[config.mk]
export PLATFORM = ihp-sg13g2
export DESIGN_NAME = fetch_stage
export DESIGN_NICKNAME = d
export VERILOG_FILES = /design/src/rtl/pipeline_pkg.sv /design/src/rtl/if_skid_buf.sv /design/src/rtl/fetch_stage.sv
export SDC_FILE = /design/constraint.sdc
export NUM_CORES = 1
export LEC_CHECK = 0
export BUFFER_PORTS_ARGS = -buffer_cell sg13g2_buf_2
export CAP_MARGIN = 10
export CORE_UTILIZATION = 50
export CTS_BUF_LIST = sg13g2_buf_4 sg13g2_buf_8 sg13g2_buf_16
export CTS_CLUSTER_DIAMETER = 200
export DETAILED_ROUTE_END_ITERATION = 10
export PLACE_DENSITY = 0.89
export SYNTH_ARGS = -nofsm -noshare
export SYNTH_HDL_FRONTEND = slang
export SYNTH_SLANG_ARGS = --single-unit
[constraint.sdc]
create_clock -name clk -period 1.6 [get_ports clk]
set_clock_uncertainty 0.15 [all_clocks]
set_input_delay 0.24 -clock clk [delete_from_list [all_inputs] [get_ports clk]]
set_output_delay 0.24 -clock clk [all_outputs]
set_load 0.03 [all_outputs]
[src/rtl/pipeline_pkg.sv]
// Shared pipeline definitions: reset PC, the NOP encoding and the fetch FSM states.
package pipeline_pkg;

    localparam logic [31:0] RESET_PC_DEFAULT = 32'h0000_0000;
    localparam logic [31:0] NOP_INSTR        = 32'h0000_0000;

    typedef enum logic [1:0] {
        S_FETCH = 2'd0,
        S_WAIT  = 2'd1,
        S_HOLD  = 2'd2
    } fetch_state_e;

    function automatic logic [31:0] pc_inc(input logic [31:0] pc);
        return pc + 32'd4;
    endfunction

endpackage

[src/rtl/if_skid_buf.sv]
// One-entry skid buffer that parks a fetched instruction while decode is stalled.
module if_skid_buf
    import pipeline_pkg::*;
(
    input  logic        clk,
    input  logic        rst_n,
    input  logic        load,
    input  logic        clear,
    input  logic [31:0] wr_instr,
    input  logic [31:0] wr_pc_plus4,
    output logic        valid,
    output logic [31:0] instr,
    output logic [31:0] pc_plus4
);

    always_ff @(posedge clk or negedge rst_n) begin
        if (!rst_n) begin
            valid    <= 1'b0;
            instr    <= NOP_INSTR;
            pc_plus4 <= 32'h0;
        end else if (clear) begin
            valid    <= 1'b0;
            instr    <= NOP_INSTR;
            pc_plus4 <= 32'h0;
        end else if (load) begin
            valid    <= 1'b1;
            instr    <= wr_instr;
            pc_plus4 <= wr_pc_plus4;
        end
    end

endmodule

[src/rtl/fetch_stage.sv]
// Instruction fetch stage: single-outstanding imem requests, IF/ID register and skid buffer.
//
// state   | meaning
// --------+---------------------------------------------------------
// S_FETCH | issue a request at pc
// S_WAIT  | one request outstanding at pc; response may chain a new one
// S_HOLD  | skid buffer full, waiting for decode to release the stall
module fetch_stage
    import pipeline_pkg::*;
#(
    parameter logic [31:0] RESET_PC = RESET_PC_DEFAULT
) (
    input  logic        clk,
    input  logic        rst_n,
    input  logic        stall_id,
    input  logic        redirect_valid,
    input  logic [31:0] redirect_pc,
    output logic        imem_req,
    output logic [31:0] imem_addr,
    input  logic        imem_rvalid,
    input  logic [31:0] imem_rdata,
    output logic        if_id_valid,
    output logic [31:0] if_id_instr,
    output logic [31:0] if_id_pc_plus4,
    output logic [31:0] pc_out
);

    fetch_state_e state, state_nxt;
    logic [31:0]  pc, pc_nxt, pc_plus4;
    logic         drop, drop_nxt;
    logic         req;
    logic         id_load_mem, id_load_skid, id_flush, id_bubble;
    logic         skid_load, skid_clear, skid_valid;
    logic [31:0]  skid_instr, skid_pc_plus4;

    assign pc_plus4 = pc_inc(pc);
    assign pc_out   = pc;
    // The FSM resets into S_FETCH, so the request must be masked while reset is held.
    assign imem_req = req & rst_n;

    always_comb begin
        state_nxt    = state;
        pc_nxt       = pc;
        drop_nxt     = drop & ~imem_rvalid;
        req          = 1'b0;
        imem_addr    = pc;
        id_load_mem  = 1'b0;
        id_load_skid = 1'b0;
        id_flush     = 1'b0;
        id_bubble    = 1'b0;
        skid_load    = 1'b0;
        skid_clear   = 1'b0;

        if (redirect_valid) begin
            pc_nxt     = redirect_pc;
            id_flush   = 1'b1;
            skid_clear = 1'b1;
            state_nxt  = S_FETCH;
            // A response still in flight after this cycle belongs to the old path.
            if (state == S_WAIT)
                drop_nxt = drop | ~imem_rvalid;
        end else begin
            case (state)
                S_FETCH: begin
                    req       = 1'b1;
                    state_nxt = S_WAIT;
                    id_bubble = ~stall_id;
                end
                S_WAIT: begin
                    if (imem_rvalid && !drop) begin
                        pc_nxt = pc_plus4;
                        if (!stall_id) begin
                            id_load_mem = 1'b1;
                            req         = 1'b1;
                            imem_addr   = pc_plus4;
                        end else begin
                            skid_load = 1'b1;
                            state_nxt = S_HOLD;
                        end
                    end else begin
                        id_bubble = ~stall_id;
                    end
                end
                S_HOLD: begin
                    if (!stall_id) begin
                        id_load_skid = 1'b1;
                        skid_clear   = 1'b1;
                        state_nxt    = S_FETCH;
                    end
                end
                default: state_nxt = S_FETCH;
            endcase
        end
    end

    always_ff @(posedge clk or negedge rst_n) begin
        if (!rst_n) begin
            state <= S_FETCH;
            pc    <= RESET_PC;
            drop  <= 1'b0;
        end else begin
            state <= state_nxt;
            pc    <= pc_nxt;
            drop  <= drop_nxt;
        end
    end

    always_ff @(posedge clk or negedge rst_n) begin
        if (!rst_n) begin
            if_id_valid    <= 1'b0;
            if_id_instr    <= NOP_INSTR;
            if_id_pc_plus4 <= 32'h0;
        end else if (id_flush) begin
            if_id_valid <= 1'b0;
        end else if (id_load_mem) begin
            if_id_valid    <= 1'b1;
            if_id_instr    <= imem_rdata;
            if_id_pc_plus4 <= pc_plus4;
        end else if (id_load_skid) begin
            if_id_valid    <= skid_valid;
            if_id_instr    <= skid_instr;
            if_id_pc_plus4 <= skid_pc_plus4;
        end else if (id_bubble) begin
            if_id_valid <= 1'b0;
        end
    end

    if_skid_buf u_skid (
        .clk         (clk),
        .rst_n       (rst_n),
        .load        (skid_load),
        .clear       (skid_clear),
        .wr_instr    (imem_rdata),
        .wr_pc_plus4 (pc_plus4),
        .valid       (skid_valid),
        .instr       (skid_instr),
        .pc_plus4    (skid_pc_plus4)
    );

endmodule

==> results of run 1 <==
==> final timing paths <==
kind / start / endpoint / slack (ns) / cells past startpoint
min: imem_rvalid / drop / 0.07 / 5
min reg2reg: u_skid.pc_plus4[30] / u_skid.pc_plus4[30] / 0.14 / 2
max: drop / imem_addr[27] / -0.44 / 8
max reg2reg: pc_out[2] / if_id_pc_plus4[29] / -0.21 / 9
min in group asynchronous: rst_n / if_id_pc_plus4[2] / 0.35 / 2
max in group asynchronous: rst_n / if_id_instr[4] / 0.23 / 6
==> per-stage QoR <==
stage / TNS [ns] / area, µm² / worst slack (ns) / power, W / hold WS, ns
3_3_place_gp: -0.633 / 17700 / -0.0714 / 0.00837 / 0.121
5_1_grt: -20.39 / 21100 / -0.549 / 0.0134 / 0.0671
3_5_place_dp: -2.49 / 17800 / -0.199 / 0.00842 / 0.127
6_report: -14.33 / 21100 / -0.444 / 0.0130 / 0.0678
2_1_floorplan: -1.06 / 15400 / -0.133 / 0.00766 / 0.113
4_1_cts: -11.46 / 20800 / -0.420 / 0.0129 / 0.0174
==> cells by family (layout without fill, tap and decap cells) <==
group	Yosys count	after routing	synth area share
xor gates and xnor gates	89	89	0.0845
DFF	165	165	0.529
AOI/OAI and AO/OA	171	171	0.110
buffers and inverters	134	585	0.0799
and+or+nand+nor	300	300	0.164
muxes	28	28	0.0332
==> where the power goes <==
| part | internal, W | switching (W) |
|---|---|---|
| sequential | 0.00628 | 0.000226 |
| combinational | 0.000801 | 0.00132 |
| clock | 0.00298 | 0.00143 |
| total | 0.0101 | 0.00298 |
==> cell type report <==
| type | count | share of cell area |
|---|---|---|
| Clock inverter | 5 | 0.00129 |
| Clock buffer | 49 | 0.0713 |
| Sequential cell | 165 | 0.385 |
| Timing Repair Buffer | 486 | 0.242 |
| Multi-Input combinational cell | 588 | 0.289 |
| Inverter | 45 | 0.0116 |
==> worst max-delay path, stage by stage, from the launching register on <==
cell	delay (ns)
sg13g2_dfrbpq_2	0.18
sg13g2_nand2b_1	0.10
sg13g2_or4_1	0.23
sg13g2_buf_2	0.10
sg13g2_nor4_2	0.17
sg13g2_buf_8	0.14
sg13g2_nand4_1	0.12
sg13g2_xnor2_1	0.13
sg13g2_buf_2	0.12
==> per-layer routing <==
layer   global-route usage  share of wire  vias up
Metal5                   0         0.0014        -
Metal4             0.00619          0.086       13
Metal3               0.186           0.42      556
Metal2               0.322           0.49     4197
Metal1                   -              -     4016
==> layout by cell type, fill, tap and decap left out, types with 21 or more instances in the layout <==
cell type	synthesis	layout
sg13g2_nand3_1	28	28
sg13g2_inv_1	45	50
sg13g2_o21ai_1	85	85
sg13g2_dfrbpq_1	165	148
sg13g2_buf_1	42	146
sg13g2_mux2_1	28	28
sg13g2_a22oi_1	72	72
sg13g2_buf_8	11	50
sg13g2_nand2_1	176	164
sg13g2_buf_2	26	241
sg13g2_xnor2_1	40	40
sg13g2_dlygate4sd3_1	0	65
sg13g2_nand4_1	22	22
sg13g2_xor2_1	49	49
sg13g2_buf_16	1	21
==> flip-flops by register name (all words and copies together), names as in the netlist <==
| name | flops |
|---|---|
| u_skid.instr | 32 |
| state | 2 |
| u_skid.pc_plus4 | 32 |
| if_id_instr | 32 |
| u_skid.valid | 1 |
| pc_out | 32 |
| drop | 1 |
| if_id_pc_plus4 | 32 |
| if_id_valid | 1 |
==> repair_timing <==
action | CTS | global route
endpoints found under the hold margin | 97 | 0
pin swaps | 22 | 24
hold buffers | 65 | 0
endpoints found under the setup margin | 38 | 118
setup buffers | 26 | 24
gates resized for setup | 43 | 37
==> flow_summary.html, run 1 <==
<table>
<tr><th>Metric</th><th>Value</th></tr>
<tr><th colspan="2">Synth</th></tr>
<tr><td>Cell accounting for the most synthesized area</td><td>sg13g2_dfrbpq_1</td></tr>
<tr><td>Dominant cells by area after synthesis</td><td>sg13g2_dfrbpq_1 53%, sg13g2_nand2_1 8.4%, sg13g2_a22oi_1 5.1%</td></tr>
<tr><td>Total of flip-flops plus latches after synthesis</td><td>approximately 170</td></tr>
<tr><td>Prevailing post-synth register cell</td><td>sg13g2_dfrbpq_1</td></tr>
<tr><td>Distinct cell type count after synthesis</td><td>30</td></tr>
<tr><td>Post-synthesis sequential area ratio</td><td>0.529</td></tr>
<tr><td>Mapped cell area</td><td>between 15,000 and 20,000 µm²</td></tr>
<tr><td>Number of warnings printed during yosys synthesis</td><td>1</td></tr>
<tr><td>Library cell with the highest instance count after synthesis</td><td>sg13g2_nand2_1</td></tr>
<tr><td>Synthesized netlist net count</td><td>roughly 960</td></tr>
<tr><td>Mean instance size in the synthesized netlist</td><td>roughly 17 µm²</td></tr>
<tr><td>Synth top cells by count</td><td>176 x sg13g2_nand2_1, 165 x sg13g2_dfrbpq_1, 85 x sg13g2_o21ai_1, 72 x sg13g2_a22oi_1, 49 x sg13g2_xor2_1</td></tr>
<tr><td>Proportion of netlist area held by the largest area contributor</td><td>0.529</td></tr>
<tr><td>Gate count after technology mapping</td><td>about 890</td></tr>
<tr><th colspan="2">STA</th></tr>
<tr><td>Headroom to the max-slew limit</td><td>0.888</td></tr>
<tr><td>RSZ-0062 raised after global routing</td><td>true</td></tr>
<tr><td>Final worst slack</td><td>-0.444 ns</td></tr>
<tr><td>Slew at the pin closest to its max-slew limit</td><td>roughly 0.28 ns</td></tr>
<tr><td>FMAX</td><td>between 400 and 500 MHz</td></tr>
<tr><td>Count of pins over their slew limit</td><td>0</td></tr>
<tr><td>Max-fanout violation count</td><td>1</td></tr>
<tr><td>Fin crit share</td><td>1.28</td></tr>
<tr><td>Number of endpoints with negative hold slack in the final report</td><td>0</td></tr>
<tr><td>Setup violations, final</td><td>75</td></tr>
<tr><td>Final worst path period need</td><td>between 2 and 2.5 ns</td></tr>
<tr><th colspan="2">Die</th></tr>
<tr><td>Die Outline Area</td><td>around 44,000 µm²</td></tr>
<tr><td>Standard-cell row count</td><td>between 40 and 50</td></tr>
<tr><td>Well tap count</td><td>0</td></tr>
<tr><td>Die Y-Extent</td><td>~210 µm</td></tr>
<tr><td>Initial cell density of the core</td><td>0.516</td></tr>
<tr><td>Core Box Area</td><td>29,600 µm²</td></tr>
<tr><td>Io pins</td><td>just under 200</td></tr>
<tr><td>Width of the die</td><td>between 200 and 250 µm</td></tr>
<tr><th colspan="2">Detailed routing</th></tr>
<tr><td>Drt first-iter violations</td><td>679</td></tr>
<tr><td>Via-to-Cell Ratio</td><td>around 6.6</td></tr>
<tr><td>Routed length on Metal3</td><td>between 15,000 and 20,000 µm</td></tr>
<tr><td>Total routed wirelength</td><td>approximately 44,000 µm</td></tr>
<tr><td>DRC violation count after routing</td><td>0</td></tr>
<tr><td>Detail Route Antenna Nets</td><td>0</td></tr>
<tr><td>Metal2 wire length</td><td>between 20,000 and 25,000 µm</td></tr>
<tr><td>Metal4 WL post-DR</td><td>roughly 3800 µm</td></tr>
<tr><td>Routed wirelength normalized by instance count</td><td>roughly 33 µm</td></tr>
<tr><td>Number of detailed-routing iterations run before antenna repair</td><td>5</td></tr>
<tr><td>Count of vias placed by the detailed router</td><td>~9,000</td></tr>
<tr><th colspan="2">Placement</th></tr>
<tr><td>Number of placed instances, taps included</td><td>around 1,200</td></tr>
<tr><td>Port Buffer Count</td><td>~200</td></tr>
<tr><td>Final HPWL from detailed placement</td><td>between 20,000 and 30,000 µm</td></tr>
<tr><td>Placer congestion estimate</td><td>0.564</td></tr>
<tr><th colspan="2">Global route</th></tr>
<tr><td>Overall overflow remaining after global route</td><td>0</td></tr>
<tr><td>First-pass GRT wire length</td><td>between 60,000 and 70,000 µm</td></tr>
<tr><td>Pin count of the biggest net entering global routing</td><td>17</td></tr>
<tr><td>Overall Global Routing Usage</td><td>0.125</td></tr>
<tr><td>Number of antenna violations at the first check in global routing</td><td>0</td></tr>
<tr><td>Number of global-route vias before repair</td><td>around 8,400</td></tr>
<tr><th colspan="2">Clocking</th></tr>
<tr><td>Number of clock sinks</td><td>roughly 170</td></tr>
<tr><td>Total clock buffers created by CTS</td><td>49</td></tr>
<tr><td>Insertion delay to the later sink of the worst-skew pair</td><td>about 0.38 ns</td></tr>
<tr><td>Worst-path clk slew</td><td>0.03 ns</td></tr>
<tr><td>Clock root buffer master</td><td>sg13g2_buf_8</td></tr>
<tr><td>Number of levels the H-tree was split into</td><td>5</td></tr>
<tr><td>Number of buffers between clock root and the deepest sink</td><td>3</td></tr>
<tr><td>CTS tree</td><td>done</td></tr>
<tr><th colspan="2">Critical path</th></tr>
<tr><td>Startpoint Class</td><td>flip-flop</td></tr>
<tr><td>Endpoint arrival time on the critical path</td><td>~1.7 ns</td></tr>
<tr><td>Required time reported for the critical path endpoint</td><td>approximately 1.2 ns</td></tr>
<tr><td>Crit path capture type</td><td>output port</td></tr>
<tr><td>Type of the worst setup path</td><td>flip-flop to output port</td></tr>
<tr><td>Maximum fanout along the worst path</td><td>8</td></tr>
<tr><th colspan="2">Cells and area</th></tr>
<tr><td>Area of combinational cells with multiple inputs</td><td>between 6000 and 7000 µm²</td></tr>
<tr><td>Number of standard cells in the final layout excluding fillers</td><td>1,338</td></tr>
<tr><td>Antenna diodes</td><td>0</td></tr>
<tr><td>Number of fill cells</td><td>~1,100</td></tr>
<tr><td>Net count, final</td><td>between 1,000 and 1,500</td></tr>
<tr><td>Final core area utilization</td><td>0.712</td></tr>
<tr><td>Fraction of layout cells with a size suffix above 1</td><td>0.280</td></tr>
<tr><td>Area taken by flip-flops and latches</td><td>between 8000 and 9000 µm²</td></tr>
<tr><td>Area added between synthesis and finish</td><td>38.0%</td></tr>
<tr><th colspan="2">Run</th></tr>
<tr><td>Max-capacitance violation count</td><td>0</td></tr>
<tr><th colspan="2">Pwr</th></tr>
<tr><td>Pleak</td><td>between 700 and 800 nW</td></tr>
<tr><td>Pwr Density</td><td>between 600 and 700 nW/µm²</td></tr>
<tr><td>Worst IR drop on VDD</td><td>roughly 0.0086 V</td></tr>
<tr><th colspan="2">Outcome</th></tr>
<tr><td>Violated checks</td><td>max-fanout violations, negative setup slack</td></tr>
<tr><td>Result of the run</td><td>finished, violations left</td></tr>
<tr><th colspan="2">Min path</th></tr>
<tr><td>Hold WC Path Type</td><td>input pin to flip-flop</td></tr>
</table>
Power figures use the tool's default switching activity.
==> run 2: changes to the inputs <==
- RECOVER_POWER: default -> 50
==> flow_summary.html, run 2 (synthesis results as in run 1) <==
<table>
<tr><th>Metric</th><th>Value</th></tr>
<tr><th colspan="2">Cells and area</th></tr>
<tr><td>Fraction of layout cells with a size suffix above 1</td><td>0.242</td></tr>
<tr><td>Most common cell after layout, fill and taps aside</td><td>sg13g2_buf_2</td></tr>
<tr><td>Area added between synthesis and finish</td><td>37.2%</td></tr>
<tr><td>Number of standard cells in the final layout excluding fillers</td><td>about 1,300</td></tr>
<tr><td>Net count, final</td><td>approximately 1,400</td></tr>
<tr><td>Most frequent cells in the layout</td><td>196 x sg13g2_buf_2, 194 x sg13g2_buf_1, 164 x sg13g2_nand2_1, 148 x sg13g2_dfrbpq_1, 85 x sg13g2_o21ai_1</td></tr>
<tr><td>Antenna diodes</td><td>0</td></tr>
<tr><td>Final std cell area, no fill</td><td>roughly 21,000 µm²</td></tr>
<tr><td>Final core area utilization</td><td>0.708</td></tr>
<tr><th colspan="2">STA</th></tr>
<tr><td>Max-fanout violation count</td><td>1</td></tr>
<tr><td>Fin crit share</td><td>1.29</td></tr>
<tr><td>Final worst path period need</td><td>2.07 ns</td></tr>
<tr><td>Count of pins over their slew limit</td><td>0</td></tr>
<tr><td>Slew at the pin closest to its max-slew limit</td><td>0.276 ns</td></tr>
<tr><td>FMAX</td><td>484 MHz</td></tr>
<tr><td>Setup violations, final</td><td>95</td></tr>
<tr><td>Headroom to the max-slew limit</td><td>0.890</td></tr>
<tr><td>Final worst slack</td><td>-0.466 ns</td></tr>
<tr><td>Number of endpoints with negative hold slack in the final report</td><td>0</td></tr>
<tr><td>RSZ-0062 raised after global routing</td><td>true</td></tr>
<tr><th colspan="2">Clocking</th></tr>
<tr><td>Insertion delay to the later sink of the worst-skew pair</td><td>about 0.38 ns</td></tr>
<tr><td>Total clock buffers created by CTS</td><td>49</td></tr>
<tr><td>Clock root buffer master</td><td>sg13g2_buf_8</td></tr>
<tr><td>Worst-path clk slew</td><td>0.03 ns</td></tr>
<tr><td>Number of clock sinks</td><td>around 170</td></tr>
<tr><td>Number of buffers between clock root and the deepest sink</td><td>3</td></tr>
<tr><td>CTS tree</td><td>done</td></tr>
<tr><td>Number of levels the H-tree was split into</td><td>5</td></tr>
<tr><th colspan="2">Die</th></tr>
<tr><td>Initial cell density of the core</td><td>0.516</td></tr>
<tr><td>Io pins</td><td>between 150 and 200</td></tr>
<tr><td>Well tap count</td><td>0</td></tr>
<tr><td>Core Box Area</td><td>~30,000 µm²</td></tr>
<tr><td>Die Outline Area</td><td>about 44,000 µm²</td></tr>
<tr><td>Width of the die</td><td>around 210 µm</td></tr>
<tr><td>Die Y-Extent</td><td>210 µm</td></tr>
<tr><td>Standard-cell row count</td><td>between 40 and 50</td></tr>
<tr><th colspan="2">Global route</th></tr>
<tr><td>Number of global-route vias before repair</td><td>between 8,000 and 9,000</td></tr>
<tr><td>Overall Global Routing Usage</td><td>0.125</td></tr>
<tr><td>Overall overflow remaining after global route</td><td>0</td></tr>
<tr><td>Pin count of the biggest net entering global routing</td><td>17</td></tr>
<tr><td>Number of antenna violations at the first check in global routing</td><td>0</td></tr>
<tr><td>First-pass GRT wire length</td><td>approximately 64,000 µm</td></tr>
<tr><th colspan="2">Pwr</th></tr>
<tr><td>Cell Int Power</td><td>~0.01 W</td></tr>
<tr><td>Pleak</td><td>750 nW</td></tr>
<tr><td>Pwr Density</td><td>618 nW/µm²</td></tr>
<tr><td>Switching part of the total power</td><td>0.229</td></tr>
<tr><td>Power spent charging and discharging nets</td><td>approximately 0.003 W</td></tr>
<tr><td>Clock group share of total power</td><td>0.340</td></tr>
<tr><td>Flop pwr share</td><td>0.501</td></tr>
<tr><td>Worst IR drop on VDD</td><td>a little under 0.007 V</td></tr>
<tr><td>Comb pwr share</td><td>0.159</td></tr>
<tr><th colspan="2">Critical path</th></tr>
<tr><td>Required time reported for the critical path endpoint</td><td>roughly 1.2 ns</td></tr>
<tr><td>Sequence of cells on the critical path</td><td>nand2b_1 &gt; or4_1 &gt; buf_2 &gt; nor4_2 &gt; buf_8 &gt; nand4_1 &gt; xnor2_1 &gt; buf_2</td></tr>
<tr><td>Setup slack of the most critical reg-to-reg path</td><td>-0.20 ns</td></tr>
<tr><td>Startpoint Class</td><td>flip-flop</td></tr>
<tr><td>Crit path top cell by count</td><td>sg13g2_buf_2</td></tr>
<tr><td>CP max stage delay</td><td>0.24 ns</td></tr>
<tr><td>Type of the worst setup path</td><td>flip-flop to output port</td></tr>
<tr><td>Slowest cell on crit path</td><td>sg13g2_or4_1</td></tr>
<tr><td>Maximum fanout along the worst path</td><td>8</td></tr>
<tr><td>Endpoint arrival time on the critical path</td><td>~1.7 ns</td></tr>
<tr><td>Crit path capture type</td><td>output port</td></tr>
<tr><th colspan="2">Placement</th></tr>
<tr><td>Number of placed instances, taps included</td><td>1,181</td></tr>
<tr><td>Port Buffer Count</td><td>approximately 200</td></tr>
<tr><td>Placer congestion estimate</td><td>approximately 0.56</td></tr>
<tr><td>Final HPWL from detailed placement</td><td>around 27,000 µm</td></tr>
<tr><td>Instance area at placement</td><td>17,800 µm²</td></tr>
<tr><th colspan="2">Detailed routing</th></tr>
<tr><td>Via-to-Cell Ratio</td><td>about 6.6</td></tr>
<tr><td>Number of detailed-routing iterations run before antenna repair</td><td>5</td></tr>
<tr><td>Drt first-iter violations</td><td>666</td></tr>
<tr><td>Detail Route Antenna Nets</td><td>0</td></tr>
<tr><td>Total routed wirelength</td><td>between 40,000 and 50,000 µm</td></tr>
<tr><td>DRC violation count after routing</td><td>0</td></tr>
<tr><td>Routed wirelength normalized by instance count</td><td>about 33 µm</td></tr>
<tr><td>Count of vias placed by the detailed router</td><td>8,807</td></tr>
<tr><th colspan="2">Outcome</th></tr>
<tr><td>Result of the run</td><td>finished, violations left</td></tr>
<tr><td>Violated checks</td><td>max-fanout violations, negative setup slack</td></tr>
<tr><th colspan="2">Min path</th></tr>
<tr><td>Hold WC Path Type</td><td>input pin to flip-flop</td></tr>
<tr><th colspan="2">Run</th></tr>
<tr><td>Max-capacitance violation count</td><td>0</td></tr>
</table>
[run 2: layer usage]
metal,vias to the layer above,routed length [µm],global-route usage
Metal5,-,87,0
Metal4,21,3620,0.00619
Metal3,569,18300,0.186
Metal2,4201,21600,0.322
Metal1,4016,-,-
[run 2: final timing paths]
kind	startpoint	endpoint	cells after the start
max	drop	imem_addr[27]	8
min	imem_rvalid	drop	5
max reg2reg	pc_out[2]	if_id_pc_plus4[29]	9
min reg2reg	u_skid.pc_plus4[30]	u_skid.pc_plus4[30]	2
max in group asynchronous	rst_n	if_id_instr[4]	6
min in group asynchronous	rst_n	if_id_pc_plus4[2]	2
[run 2: power groups by stage]
stage / combinational (W) / clock, W / sequential [W]
5_1_grt: 0.00221 / 0.00461 / 0.00653
6_report: 0.00207 / 0.00440 / 0.00650
3_3_place_gp: 0.00188 / 0 / 0.00649
2_1_floorplan: 0.000749 / 0 / 0.00692
3_5_place_dp: 0.00191 / 0 / 0.00651
4_1_cts: 0.00205 / 0.00435 / 0.00648
[run 2: stage by stage]
step                      worst slack [ns]  TNS [ns]  hold slack (ns)  power [W]
after floorplan                     -0.133     -1.06            0.113    0.00766
after global placement             -0.0714    -0.633            0.121    0.00837
after detailed placement            -0.199     -2.49            0.127    0.00842
after CTS                           -0.420    -11.46           0.0174     0.0129
after global routing                -0.549    -25.59           0.0601     0.0133
final                               -0.466    -16.30           0.0554     0.0130
[run 2: critical path, delay by kind of cell, from the launching register on]
kind          cells  cell delay [ns]
xor+xnor          1             0.13
buf+inv           3             0.36
flops             1             0.18
simple gates      4             0.63
[run 2: layout make-up]
class | instances | area [µm²]
timing repair buffer | 486 | 5000
clock inverter | 5 | 27.2
multi-input combinational | 588 | 6090
sequential | 165 | 8110
clock buffer | 49 | 1500
inverter | 45 | 245
fill | 1179 | 8660
[run 2: repair_timing]
| item | CTS | global route |
|---|---|---|
| setup buffers | 26 | 24 |
| hold endpoints to repair | 97 | 0 |
| gates resized for setup | 43 | 37 |
| gates cloned | 0 | 0 |
| setup endpoints to repair | 38 | 118 |
| pin swaps | 22 | 24 |
| hold buffers | 65 | 0 |
==> run 3: changes to the inputs <==
- REMOVE_ABC_BUFFERS: default -> 1
==> flow_summary.html, run 3 (synthesis results as in run 1) <==
<table>
<tr><th>Metric</th><th>Value</th></tr>
<tr><th colspan="2">Critical path</th></tr>
<tr><td>Required time reported for the critical path endpoint</td><td>1.21 ns</td></tr>
<tr><td>Critical path depth in cells</td><td>8</td></tr>
<tr><td>CP max stage delay</td><td>between 0.2 and 0.3 ns</td></tr>
<tr><td>Dominant delay contributor by cell family on the critical path</td><td>simple AND/OR/NAND/NOR gates</td></tr>
<tr><td>R2R Path End</td><td>if_id_pc_plus4[25]</td></tr>
<tr><td>Sequence of cells on the critical path</td><td>nand2b_1 &gt; or4_1 &gt; buf_1 &gt; nor4_2 &gt; buf_2 &gt; nand4_1 &gt; xnor2_1 &gt; buf_2</td></tr>
<tr><td>Endpoint arrival time on the critical path</td><td>around 1.7 ns</td></tr>
<tr><td>Crit path capture type</td><td>output port</td></tr>
<tr><td>Setup slack of the most critical reg-to-reg path</td><td>-0.17 ns</td></tr>
<tr><td>First element of the critical path</td><td>drop</td></tr>
<tr><td>Type of the worst setup path</td><td>flip-flop to output port</td></tr>
<tr><td>CP bufs+invs</td><td>3</td></tr>
<tr><td>Crit path top cell by count</td><td>sg13g2_buf_2</td></tr>
<tr><td>Slowest cell on crit path</td><td>sg13g2_or4_1</td></tr>
<tr><td>Startpoint Class</td><td>flip-flop</td></tr>
<tr><td>Maximum fanout along the worst path</td><td>3</td></tr>
<tr><td>RR Startpoint</td><td>pc_out[16]</td></tr>
<tr><td>Logic depth of the worst register-to-register path</td><td>10</td></tr>
<tr><th colspan="2">Clocking</th></tr>
<tr><td>Number of clock sinks</td><td>165</td></tr>
<tr><td>Number of buffers between clock root and the deepest sink</td><td>3</td></tr>
<tr><td>Clock root buffer master</td><td>sg13g2_buf_8</td></tr>
<tr><td>Insertion delay to the later sink of the worst-skew pair</td><td>0.38 ns</td></tr>
<tr><td>Total clock buffers created by CTS</td><td>about 50</td></tr>
<tr><td>Number of levels the H-tree was split into</td><td>5</td></tr>
<tr><td>Worst-path clk slew</td><td>about 0.030 ns</td></tr>
<tr><td>CTS tree</td><td>done</td></tr>
<tr><th colspan="2">STA</th></tr>
<tr><td>Number of endpoints with negative hold slack in the final report</td><td>0</td></tr>
<tr><td>RSZ-0062 raised after global routing</td><td>true</td></tr>
<tr><td>Worst hold margin</td><td>0.0739 ns</td></tr>
<tr><td>Final worst slack</td><td>-0.516 ns</td></tr>
<tr><td>Headroom to the max-slew limit</td><td>0.894</td></tr>
<tr><td>Final worst path period need</td><td>2.12 ns</td></tr>
<tr><td>Count of pins over their slew limit</td><td>0</td></tr>
<tr><td>Slew at the pin closest to its max-slew limit</td><td>about 0.26 ns</td></tr>
<tr><td>Max-fanout violation count</td><td>1</td></tr>
<tr><td>FMAX</td><td>roughly 470 MHz</td></tr>
<tr><td>Setup violations, final</td><td>66</td></tr>
<tr><td>Fin crit share</td><td>1.32</td></tr>
<tr><th colspan="2">Cells and area</th></tr>
<tr><td>Most common cell after layout, fill and taps aside</td><td>sg13g2_buf_2</td></tr>
<tr><td>Fraction of layout cells with a size suffix above 1</td><td>0.250</td></tr>
<tr><td>Antenna diodes</td><td>0</td></tr>
<tr><td>Number of standard cells in the final layout excluding fillers</td><td>between 1,000 and 1,500</td></tr>
<tr><td>Most frequent cells in the layout</td><td>202 x sg13g2_buf_2, 181 x sg13g2_buf_1, 161 x sg13g2_nand2_1, 160 x sg13g2_dfrbpq_1, 85 x sg13g2_o21ai_1</td></tr>
<tr><td>Area added between synthesis and finish</td><td>38.6%</td></tr>
<tr><td>Final core area utilization</td><td>0.715</td></tr>
<tr><td>Final std cell area, no fill</td><td>around 21,000 µm²</td></tr>
<tr><td>Net count, final</td><td>~1,400</td></tr>
<tr><th colspan="2">Global route</th></tr>
<tr><td>First-pass GRT wire length</td><td>between 60,000 and 70,000 µm</td></tr>
<tr><td>Pin count of the biggest net entering global routing</td><td>17</td></tr>
<tr><td>Overall overflow remaining after global route</td><td>0</td></tr>
<tr><td>Number of antenna violations at the first check in global routing</td><td>0</td></tr>
<tr><td>Overall Global Routing Usage</td><td>0.127</td></tr>
<tr><td>Number of global-route vias before repair</td><td>around 8,500</td></tr>
<tr><th colspan="2">Detailed routing</th></tr>
<tr><td>Count of vias placed by the detailed router</td><td>9,057</td></tr>
<tr><td>Top routing layer in use</td><td>Metal5</td></tr>
<tr><td>Detail Route Antenna Nets</td><td>0</td></tr>
<tr><td>Drt first-iter violations</td><td>903</td></tr>
<tr><td>Via-to-Cell Ratio</td><td>just under 7</td></tr>
<tr><td>Metal4 WL post-DR</td><td>4870 µm</td></tr>
<tr><td>Number of detailed-routing iterations run before antenna repair</td><td>5</td></tr>
<tr><td>Total routed wirelength</td><td>~45,000 µm</td></tr>
<tr><td>Metal2 wire length</td><td>approximately 22,000 µm</td></tr>
<tr><td>DRC violation count after routing</td><td>0</td></tr>
<tr><td>Routed length on Metal3</td><td>18,400 µm</td></tr>
<tr><td>Routed wirelength normalized by instance count</td><td>between 30 and 40 µm</td></tr>
<tr><th colspan="2">Pwr</th></tr>
<tr><td>Overall Power</td><td>~0.013 W</td></tr>
<tr><td>Pleak</td><td>roughly 750 nW</td></tr>
<tr><td>Pwr Density</td><td>between 600 and 700 nW/µm²</td></tr>
<tr><td>Worst IR drop on VDD</td><td>0.0102 V</td></tr>
<tr><th colspan="2">Die</th></tr>
<tr><td>Die Y-Extent</td><td>between 200 and 250 µm</td></tr>
<tr><td>Io pins</td><td>between 150 and 200</td></tr>
<tr><td>Standard-cell row count</td><td>45</td></tr>
<tr><td>Width of the die</td><td>~210 µm</td></tr>
<tr><td>Well tap count</td><td>0</td></tr>
<tr><td>Die Outline Area</td><td>approximately 44,000 µm²</td></tr>
<tr><td>Initial cell density of the core</td><td>0.516</td></tr>
<tr><td>Core Box Area</td><td>29,600 µm²</td></tr>
<tr><th colspan="2">Min path</th></tr>
<tr><td>Hold WC Path Type</td><td>input pin to flip-flop</td></tr>
<tr><td>Startpoint of the lowest-slack hold path</td><td>imem_rvalid</td></tr>
<tr><td>Number of cells on the worst hold path</td><td>5</td></tr>
<tr><td>End of the worst hold path</td><td>drop</td></tr>
<tr><th colspan="2">Run</th></tr>
<tr><td>Max-capacitance violation count</td><td>0</td></tr>
<tr><th colspan="2">Outcome</th></tr>
<tr><td>Result of the run</td><td>finished, violations left</td></tr>
<tr><td>Violated checks</td><td>max-fanout violations, negative setup slack</td></tr>
<tr><th colspan="2">Placement</th></tr>
<tr><td>Number of placed instances, taps included</td><td>1,181</td></tr>
<tr><td>Port Buffer Count</td><td>roughly 200</td></tr>
<tr><td>Instance area at placement</td><td>about 18,000 µm²</td></tr>
<tr><td>Final HPWL from detailed placement</td><td>between 20,000 and 30,000 µm</td></tr>
<tr><td>Placer congestion estimate</td><td>approximately 0.57</td></tr>
</table>
run 3: cell count changes in the layout (fill, tap and decap cells not counted), sizes merged:
cell / before / now
buf: 470 / 474
run 3: what timing repair did:
action | 4_1_cts | 5_1_grt
endpoints found under the hold margin | 97 | 0
setup buffers | 33 | 28
hold buffers | 65 | 0
pin swaps | 23 | 48
setup endpoints to repair | 54 | 128
gates resized for setup | 58 | 63
run 3: worst max-delay path by stage:
stage	slack [ns]	to
after floorplan	-2.92	if_id_instr[0]
after global routing	-0.61	imem_addr[26]
after detailed placement	-0.11	pc_out[19]
after global placement	-0.10	imem_addr[27]
final	-0.52	imem_addr[27]
after CTS	-0.46	imem_addr[29]
run 3: per-stage QoR:
stage / setup TNS, ns / worst slack, ns
2_1_floorplan: -220.08 / -2.92
3_3_place_gp: -0.911 / -0.104
3_5_place_dp: -2.06 / -0.115
4_1_cts: -11.93 / -0.462
5_1_grt: -19.69 / -0.606
6_report: -14.27 / -0.516
run 3: report_power, final:
| group | switching, W | internal [W] | total, W |
|---|---|---|---|
| Clock | 0.00144 | 0.00298 | 0.00441 |
| Combinational | 0.00135 | 0.000776 | 0.00213 |
| Sequential | 0.000225 | 0.00627 | 0.00649 |
run 3: area by class of cell:
class | count | area, µm²
Multi-Input combinational cell | 588 | 6120
Clock buffer | 49 | 1500
Timing Repair Buffer | 490 | 5200
Sequential cell | 165 | 8090
Fill cell | 1132 | 8450
Clock inverter | 5 | 27.2
Inverter | 45 | 245
run 3: layer usage:
layer   up-vias  GRT usage
Metal5        -          0
Metal4        8     0.0205
Metal3      679      0.181
Metal2     4334      0.326
Metal1     4036          -
run 3: worst reg2reg max path, stage by stage, from the launching register on:
cell and delay, ns:
sg13g2_dfrbpq_1 0.18, sg13g2_buf_2 0.14, sg13g2_nand4_1 0.11, sg13g2_buf_2 0.11, sg13g2_nor4_2 0.19, sg13g2_buf_1 0.12, sg13g2_buf_2 0.10, sg13g2_buf_8 0.09
sg13g2_nand3_1 0.10, sg13g2_xor2_1 0.16, sg13g2_o21ai_1 0.17
